`src/rtl/ddr_request_queue.sv`:
```
// Request FIFO plus a single-outstanding issue FSM that sits in front of ddr_controller.
// Build option: define DDRQ_TIMEOUT_EN to abort ISSUE after TIMEOUT_CYCLES without mem_ready.
module ddr_request_queue #(
    parameter int DEPTH          = 4,
    parameter int ADDR_W         = 32,
    parameter int DATA_W         = 32,
    parameter int TIMEOUT_CYCLES = 64
) (
    input  logic                   clk,
    input  logic                   reset,
    input  logic                   req_valid,
    output logic                   req_ready,
    input  logic                   req_write,
    input  logic [ADDR_W-1:0]      req_addr,
    input  logic [DATA_W-1:0]      req_wdata,
    output logic                   rsp_valid,
    input  logic                   rsp_ready,
    output logic                   rsp_write,
    output logic [DATA_W-1:0]      rsp_rdata,
    output logic                   rsp_err,
    output logic [ADDR_W-1:0]      mem_address,
    output logic [DATA_W-1:0]      mem_write_data,
    output logic                   mem_read_enable,
    output logic                   mem_write_enable,
    input  logic [DATA_W-1:0]      mem_read_data,
    input  logic                   mem_ready,
    output logic [$clog2(DEPTH):0] queue_count,
    output logic                   busy,
    output logic                   timeout_err
);
    localparam int PTR_W   = $clog2(DEPTH);
    localparam int CNT_W   = PTR_W + 1;
    localparam int ENTRY_W = 1 + ADDR_W + DATA_W;

    typedef enum logic [1:0] {IDLE, ISSUE, RESP} state_t;

    state_t             state_q;
    state_t             state_d;
    logic [ENTRY_W-1:0] fifo_mem [DEPTH];
    logic [PTR_W-1:0]   wr_ptr;
    logic [PTR_W-1:0]   rd_ptr;
    logic [CNT_W-1:0]   count_q;
    logic [ENTRY_W-1:0] head;
    logic               full;
    logic               push;
    logic               pop;
    logic               issue_done;
    logic               issue_timeout;
    logic               rsp_take;

    assign full        = (count_q == CNT_W'(DEPTH));
    assign req_ready   = !full;
    assign queue_count = count_q;
    assign busy        = (state_q != IDLE) || (count_q != '0);
    assign head        = fifo_mem[rd_ptr];

    // Request FIFO: storage is data only, pointers and occupancy are control
    always_ff @(posedge clk) begin
        if (push) begin
            fifo_mem[wr_ptr] <= {req_write, req_addr, req_wdata};
        end
    end

    always_ff @(posedge clk or posedge reset) begin
        if (reset) begin
            wr_ptr  <= '0;
            rd_ptr  <= '0;
            count_q <= '0;
        end else begin
            if (push) begin
                wr_ptr <= wr_ptr + PTR_W'(1);
            end
            if (pop) begin
                rd_ptr <= rd_ptr + PTR_W'(1);
            end
            count_q <= count_q + CNT_W'(push) - CNT_W'(pop);
        end
    end

    // FSM: state register
    always_ff @(posedge clk or posedge reset) begin
        if (reset) begin
            state_q <= IDLE;
        end else begin
            state_q <= state_d;
        end
    end

    // FSM: next state
    always_comb begin
        state_d = state_q;
        case (state_q)
            IDLE:    if (count_q != '0) state_d = ISSUE;
            ISSUE:   if (issue_done || issue_timeout) state_d = RESP;
            RESP:    if (rsp_take) state_d = IDLE;
            default: state_d = IDLE;
        endcase
    end

    // FSM: decoded controls; mem_ready outside ISSUE is never looked at
    always_comb begin
        push       = req_valid && !full;
        pop        = (state_q == IDLE) && (count_q != '0);
        issue_done = (state_q == ISSUE) && mem_ready;
        rsp_take   = (state_q == RESP) && rsp_valid && rsp_ready;
    end

    // Registered controller and response outputs
    always_ff @(posedge clk or posedge reset) begin
        if (reset) begin
            mem_address      <= '0;
            mem_write_data   <= '0;
            mem_read_enable  <= 1'b0;
            mem_write_enable <= 1'b0;
            rsp_valid        <= 1'b0;
            rsp_write        <= 1'b0;
            rsp_rdata        <= '0;
        end else begin
            if (pop) begin
                mem_address      <= head[ADDR_W+DATA_W-1:DATA_W];
                mem_write_data   <= head[DATA_W-1:0];
                mem_write_enable <= head[ENTRY_W-1];
                mem_read_enable  <= !head[ENTRY_W-1];
            end else if (issue_done || issue_timeout) begin
                mem_write_enable <= 1'b0;
                mem_read_enable  <= 1'b0;
            end

            // mem_write_enable still identifies the in-flight op while in ISSUE
            if (issue_done) begin
                rsp_valid <= 1'b1;
                rsp_write <= mem_write_enable;
                rsp_rdata <= mem_write_enable ? '0 : mem_read_data;
            end else if (issue_timeout) begin
                rsp_valid <= 1'b1;
                rsp_write <= mem_write_enable;
                rsp_rdata <= '0;
            end else if (rsp_take) begin
                rsp_valid <= 1'b0;
            end
        end
    end

`ifdef DDRQ_TIMEOUT_EN
    localparam int TMO_W = $clog2(TIMEOUT_CYCLES + 1);

    logic [TMO_W-1:0] tmo_cnt;

    // Counter is zero on the first ISSUE cycle because ISSUE is only entered from IDLE
    assign issue_timeout = (state_q == ISSUE) && !mem_ready &&
                           (tmo_cnt == TMO_W'(TIMEOUT_CYCLES - 1));

    always_ff @(posedge clk or posedge reset) begin
        if (reset) begin
            tmo_cnt     <= '0;
            rsp_err     <= 1'b0;
            timeout_err <= 1'b0;
        end else begin
            if (state_q != ISSUE) begin
                tmo_cnt <= '0;
            end else if (!issue_timeout) begin
                tmo_cnt <= tmo_cnt + TMO_W'(1);
            end

            if (issue_done) begin
                rsp_err <= 1'b0;
            end else if (issue_timeout) begin
                rsp_err     <= 1'b1;
                timeout_err <= 1'b1;
            end
        end
    end
`else
    logic unused_timeout_cfg;

    // TIMEOUT_CYCLES has no effect when the abort path is not built
    assign unused_timeout_cfg = |TIMEOUT_CYCLES;
    assign issue_timeout      = 1'b0;
    assign rsp_err            = 1'b0;
    assign timeout_err        = 1'b0;
`endif

endmodule

```
`config.mk`:
```
export PLATFORM = asap7
export DESIGN_NAME = ddr_request_queue
export DESIGN_NICKNAME = d
export VERILOG_FILES = /design/src/rtl/ddr_request_queue.sv
export SDC_FILE = /design/constraint.sdc
export NUM_CORES = 1
export LEC_CHECK = 0
export BUFFER_PORTS_ARGS = -buffer_cell BUFx2_ASAP7_75t_R
export CAP_MARGIN = 40
export CORE_UTILIZATION = 60
export CORNER = BC
export CTS_CLUSTER_SIZE = 14
export DETAILED_ROUTE_END_ITERATION = 16
export GPL_ROUTABILITY_DRIVEN = 0
export PLACE_DENSITY = 0.83
export SYNTH_ARGS = -nofsm -noshare
export SYNTH_HDL_FRONTEND = slang
export SYNTH_SLANG_ARGS = --single-unit
```
`constraint.sdc`:
```
# times in ps, capacitances in fF
create_clock -name clk -period 670 [get_ports clk]
set_input_delay 67 -clock clk [delete_from_list [all_inputs] [get_ports clk]]
set_output_delay 67 -clock clk [all_outputs]
set_load 0.5 [all_outputs]
```
==> results.toml, run 1 <==
[worst_setup_path]
cp_slowest_stage_delay_ps = 72
cp-end-kind = "flip-flop"
cp.arrival_ps = 373
cp_common_cell = "NOR2x1"
setup.worst_path.start_class = "flip-flop"
reg2reg_from = "wr_ptr[1]"
cp-endpoint = "fifo_mem[3][19]"
cp_data_required_time_ps = 733
crit-reg2reg-capture = "fifo_mem[3][19]"
r2r_setup_slack_ps = 360
cp-startpoint = "wr_ptr[1]"
rr_worst_depth = 5
cp_max_fo = 68
slowest_stage = "DFFASRHQNx1"
cp_cell_sequence = "NOR2x1 -> OA211x2 -> BUFx6f -> NOR2x1 -> AO21x1"
critPathKind = "flip-flop to flip-flop"

[logic_synthesis]
synth_cell_types = 30
synth-seq-area-share_pct = 48.3
synth_most_common_cell = "INVx1"
async_reset_ff_share_pct = 29.5
synthTopCellsByArea = "DFFHQNx1, DFFASRHQNx1, AO21x1"
syn_inst = 1847
synth_top_area_share_pct = 31.3
yosys_most_used_dff = "DFFHQNx1"
syn-cell-area_um2 = 242
ys_warn_count = 1
ys_ff_latch = 369
synthTopCellsByCount = "INVx1, DFFHQNx1, AO21x1"
syn_area_per_cell_um2 = 0.131
synth_top_area_cell = "DFFHQNx1"

[clocking]
hold_buffers = 0
postCtsSetupBuffers = 0
cts_root_buf = "BUFx4"
cts_max_level = 2
clockBufferDepth = 3
clkTransAtPathRegs_ps = 12
ctsResizeCount = 0
cts_buffers = 43
clkSinkCount = 369
tritoncts = "done"
insertion_delay_ps = 75

[die]
die_w_um = 22.1
start_util_pct = 60.5
die-area_um2 = 488
ios = 209
rows = 74
die_height_um = 22.1
core_area_um2 = 400

[sta]
tightest_slew_ps = 189
clock_skew_ps = 5.15
setup_viol = 0
rsz0062_at_grt = "no"
final_max_slew_viol_count = 0
maxSlewHeadroom_pct = 41.1
setup_tns_ps = 0
min_period_over_period_pct = 46.3
fin_crit_ps = 310
finalHoldViolCount = 0
max_freq_mhz = 3230

[worst_hold_path]
hp-class = "input pin to async pin"

[placement]
io_buffers = 206
place_hpwl_um = 2970
place_area_um2 = 257

[pwr]
p_per_area_nw_per_um2 = 17600
power.leakage_nw = 147
peakVddDrop_uv = 6370

[global_routing]
grt_max_degree = 110
gr-total-overflow = 0
gr-usage-all-layers_pct = 11.5
grt_pass1_wl_um = 7440
grt_pass1_vias = 15000

[routing]
viasPerCell = 7.17
dr_wl_m3_um = 2250
dr.pass1.iters = 4
ant_nets = 0
routed_wl_um = 4680
dr.first_iter.drc_count = 397
wl_per_cell_um = 2.07
routed.top_layer = "M5"
via_count = 16200
drc = 0
route.m4.wl_um = 493
wl_m2_um = 1750

[final_layout]
fin_area_um2 = 269
fin_nets = 2186
diodes = 0
drive_above_1_share_pct = 26.9
syn2layout_area_growth_pct = 10.8

[flow_run]
maxCapViolations = 0

[status]
status = "completed"
-- flip-flops by register name (all words and copies together), names as in the netlist --
name and cells:
fifo_mem 260, mem_address 32, mem_read_enable 1, mem_write_data 32, mem_write_enable 1, queue_count 3, rd_ptr 2, rsp_rdata 32
rsp_valid 1, rsp_write 1, state_q 2, wr_ptr 2
-- power by group --
| part | switching [mW] | internal (mW) |
|---|---|---|
| Combinational | 1.03 | 1.16 |
| Sequential | 0.279 | 1.57 |
| Clock | 0.298 | 0.386 |
-- worst min-delay path by stage --
stage	from	endpoint	depth (start not counted)
CTS	req_wdata[2]	fifo_mem[1][2]	2
global placement	fifo_mem[2][64]	fifo_mem[2][64]	2
floorplan	fifo_mem[2][45]	fifo_mem[2][45]	2
detailed placement	fifo_mem[2][64]	fifo_mem[2][64]	2
global route	reset	mem_write_data[8]	3
finish	reset	mem_write_data[8]	3
-- routing by layer --
layer  track usage, %  vias up
M7                  0        -
M6                  0        0
M5               3.06        0
M4               3.37      194
M3               23.4      900
M2               26.7     8796
M1                  -     6351
-- cell families (layout without fill, tap and decap cells) --
family,after synthesis,in the layout,share of synthesized area (%)
compound gates,564,564,23.4
simple gates,452,452,16.5
xor+xnor,6,6,0.397
fa+ha+maj,1,1,0.0842
buf+inv,453,613,11.2
flops,369,369,48.3
other cells,2,111,0.0361
-- cells in the final DEF (no fill, tap or decap), types with 2 or more instances in the layout --
| master | instances |
|---|---|
| INVx1 | 306 |
| DFFHQNx1 | 260 |
| AO21x1 | 254 |
| BUFx2 | 218 |
| NAND2x1 | 137 |
| OA211x2 | 135 |
| NOR2x1 | 131 |
| DFFASRHQNx1 | 109 |
| TIEHIx1 | 109 |
| AND3x1 | 98 |
| OR3x1 | 72 |
| OA21x2 | 69 |
| AOI21x1 | 66 |
| AO21x2 | 40 |
| BUFx8 | 40 |
| BUFx16f | 10 |
| BUFx4f | 9 |
| BUFx4 | 7 |
| XNOR2x2 | 6 |
| INVx2 | 5 |
| BUFx6f | 5 |
| BUFx12 | 4 |
| BUFx3 | 4 |
| AND2x2 | 3 |
| OR2x2 | 3 |
| NAND2x2 | 2 |
| TIELOx1 | 2 |
-- worst max-delay path: cells and delay by family (launching register included) --
family / cells / cell delay, ps
buf+inv: 1 / 42
simple gates: 2 / 36
compound gates: 2 / 79
flops: 1 / 72
-- metrics by stage --
step | util, % | std cells | power [mW] | setup slack, ps | hold slack [ps]
floorplan | - | 1956 | 3.79 | 402 | 43.4
finish | 67.1 | 2264 | 4.73 | 360 | 6.19
detailed placement | 64.2 | 2183 | 4.05 | 312 | 44.8
global placement | 63.4 | 2173 | 3.98 | 250 | 44.3
CTS | 66.9 | 2261 | 4.72 | 310 | 5.33
global route | 67.1 | 2264 | 4.89 | 346 | 1.74
-- area by class of cell --
type | count | area, µm²
Fill cell | 2075 | 132
Sequential cell | 369 | 117
Multi-Input combinational cell | 1023 | 98.0
Timing Repair Buffer | 228 | 20.0
Inverter | 307 | 13.5
Clock buffer | 72 | 10.5
Tie cell | 111 | 4.86
Tap cell | 148 | 4.32
Clock inverter | 6 | 0.394
No activity file was read; power rests on OpenSTA's default activity.
==> inputs of run 2 (changes only) <==
ABC_AREA = 1   (was unset)
clock period = 295 ps   (was 670 ps; I/O delays follow)
==> run 2 against run 1 <==
Net effect: the run now ends with max-slew violations, negative setup slack unresolved; combinational power up 150%; worst setup slack worse by 390 ps; clock skew up 0.17 ps; first-iteration DRC count down 35%; sequential cell count unchanged; clock power up 110%; worst hold slack worse by 3.5 ps; final cell count up 23%; largest cell class unchanged.
==> results.toml, run 2 <==
[status]
status = "finished with violations"
violations = "max-slew violations, negative setup slack"

[global_routing]
grt_pass1_vias = 17300
grt_pass1_wl_um = 8150
grt_max_degree = 194
gr-total-overflow = 0
gr-usage-all-layers_pct = 11.9

[sta]
final_max_slew_viol_count = 61
setup_ws_ps = -28.6
setup_viol = 22
fin_crit_ps = 324
rsz0062_at_grt = "no"
finalHoldViolCount = 0
maxSlewHeadroom_pct = -15.7
min_period_over_period_pct = 110
tightest_slew_ps = 370
max_freq_mhz = 3090
clock_skew_ps = 5.33

[die]
start_util_pct = 60.8
die_w_um = 22.7
rows = 76
core_area_um2 = 423
die_height_um = 22.7
die-area_um2 = 515
ios = 209

[worst_setup_path]
cp.arrival_ps = 392
cp_max_fo = 138
cp_data_required_time_ps = 363
cp-end-kind = "flip-flop"
setup.worst_path.start_class = "flip-flop"
critPathKind = "flip-flop to flip-flop"

[clocking]
clockBufferDepth = 3
cts_buffers = 42
clkSinkCount = 369
insertion_delay_ps = 75
clkTransAtPathRegs_ps = 12
ctsResizeCount = 0
cts_root_buf = "BUFx4"
tritoncts = "done"
cts_max_level = 2

[logic_synthesis]
syn_inst = 1983
syn-cell-area_um2 = 257
yosys_most_used_dff = "DFFHQNx1"
synth_top_area_share_pct = 29.5
synth-seq-area-share_pct = 45.5
syn_area_per_cell_um2 = 0.130
synth_cell_types = 23
synthTopCellsByCount = "INVx1, OAI21x1, DFFHQNx1"
ys_ff_latch = 369
async_reset_ff_share_pct = 29.5
ys_warn_count = 1
synthTopCellsByArea = "DFFHQNx1, DFFASRHQNx1, OAI21x1"
synth_top_area_cell = "DFFHQNx1"
synth_most_common_cell = "INVx1"

[final_layout]
fin_nets = 2703
fillers = 2007
diodes = 0
drive_above_1_share_pct = 29.2
fin_area_um2 = 308
multiInputGateArea_um2 = 107
layout_common_cells = "BUFx2, INVx1, OAI21x1, DFFHQNx1, NAND2x1"
top_register = "fifo_mem"
syn2layout_area_growth_pct = 19.8
seqCellArea_um2 = 117
largest_reg_flops = 260
final_common_cell = "BUFx2"

[placement]
place_area_um2 = 272
place_hpwl_um = 2960
io_buffers = 206

[routing]
via_count = 17900
dr.pass1.iters = 3
wl_per_cell_um = 1.82
routed_wl_um = 5060
ant_nets = 0
viasPerCell = 6.43
dr.first_iter.drc_count = 257
drc = 0

[pwr]
power.leakage_nw = 160
power_mw = 10.9
peakVddDrop_uv = 14600
p_per_area_nw_per_um2 = 35300

[flow_run]
maxCapViolations = 0

[worst_hold_path]
hp-class = "input pin to flip-flop"
run 2: changes by cell type in the layout (fill, tap and decap cells not counted), moves of 72 or more:
cell     change
BUFx2      +356
OAI21x1    +266
OA211x2    -135
INVx1      +130
NAND2x1    +115
AND3x1      -98
OR3x1       -72
run 2: repair_timing:
| item | 4_1_cts | 5_1_grt |
|---|---|---|
| hold buffers | 338 | 9 |
| setup buffers | 0 | 0 |
| setup endpoints to repair | 0 | 6 |
| endpoints found under the hold margin | 333 | 20 |
run 2: through the flow:
stage,worst slack (ps),hold WS (ps),utilization [%],setup TNS (ps),instances
after floorplan,64.4,31.4,-,0,2092
after global placement,56.9,40.1,64.4,0,2360
after CTS,56.8,0.0444,72.5,0,2774
final,-28.6,2.73,72.8,-387,2784
after global routing,23.3,0.0882,72.8,0,2784
after detailed placement,54.3,40.3,64.4,0,2360
run 2: per-layer routing:
layer	vias to the layer above	track usage (%)	wire length [µm]
M5	0	3.48	231
M7	-	0	0
M2	9588	25.7	1760
M3	897	26.2	2640
M1	7194	-	-
M6	0	0	0
M4	220	2.55	426
run 2: power by group:
part | switching (mW) | internal, mW | leakage (nW)
sequential | 0.504 | 3.53 | 53.7
clock | 0.662 | 0.793 | 8.01
combinational | 2.97 | 2.41 | 98.6
run 2: layout make-up:
class	instances	area share [%]
flip-flops and latches	369	38.0
multi-input cells	1049	34.6
repair buffers	590	14.9
inverters	437	6.22
clock buffers	73	3.18
tie cells	111	1.58
well taps	152	1.44
clock inverters	3	0.0521
run 2: worst paths after layout:
check                                    from           endpoint  slack [ps]  depth (start not counted)
worst max register to register      rd_ptr[1]     mem_address[6]         -29                          5
min in group asynchronous               reset       rsp_rdata[7]          15                          4
max in group asynchronous               reset  mem_write_data[0]         194                          5
worst min register to register      rsp_write          rsp_write          42                          1
worst min-delay path            req_wdata[13]    fifo_mem[0][13]           3                          5
worst max-delay path                rd_ptr[1]     mem_address[6]         -29                          5
run 2: kinds of logic (layout without fill, tap and decap cells):
| family | count (synthesis) | in the layout | share of synthesized area, % |
|---|---|---|---|
| DFF | 369 | 369 | 45.5 |
| other | 2 | 111 | 0.0340 |
| and+or+nand+nor | 417 | 417 | 14.7 |
| AOI/OAI and AO/OA | 624 | 624 | 26.3 |
| xor gates and xnor gates | 7 | 7 | 0.437 |
| adders and majority gates | 1 | 1 | 0.0794 |
| buffers and inverters | 563 | 1103 | 13.0 |
run 2: worst max-delay path, stage by stage (launching register included):
cell	delay [ps]
DFFASRHQNx1	52
BUFx24	29
BUFx24	31
AO21x1	57
AOI21x1	12
AOI21x1	10
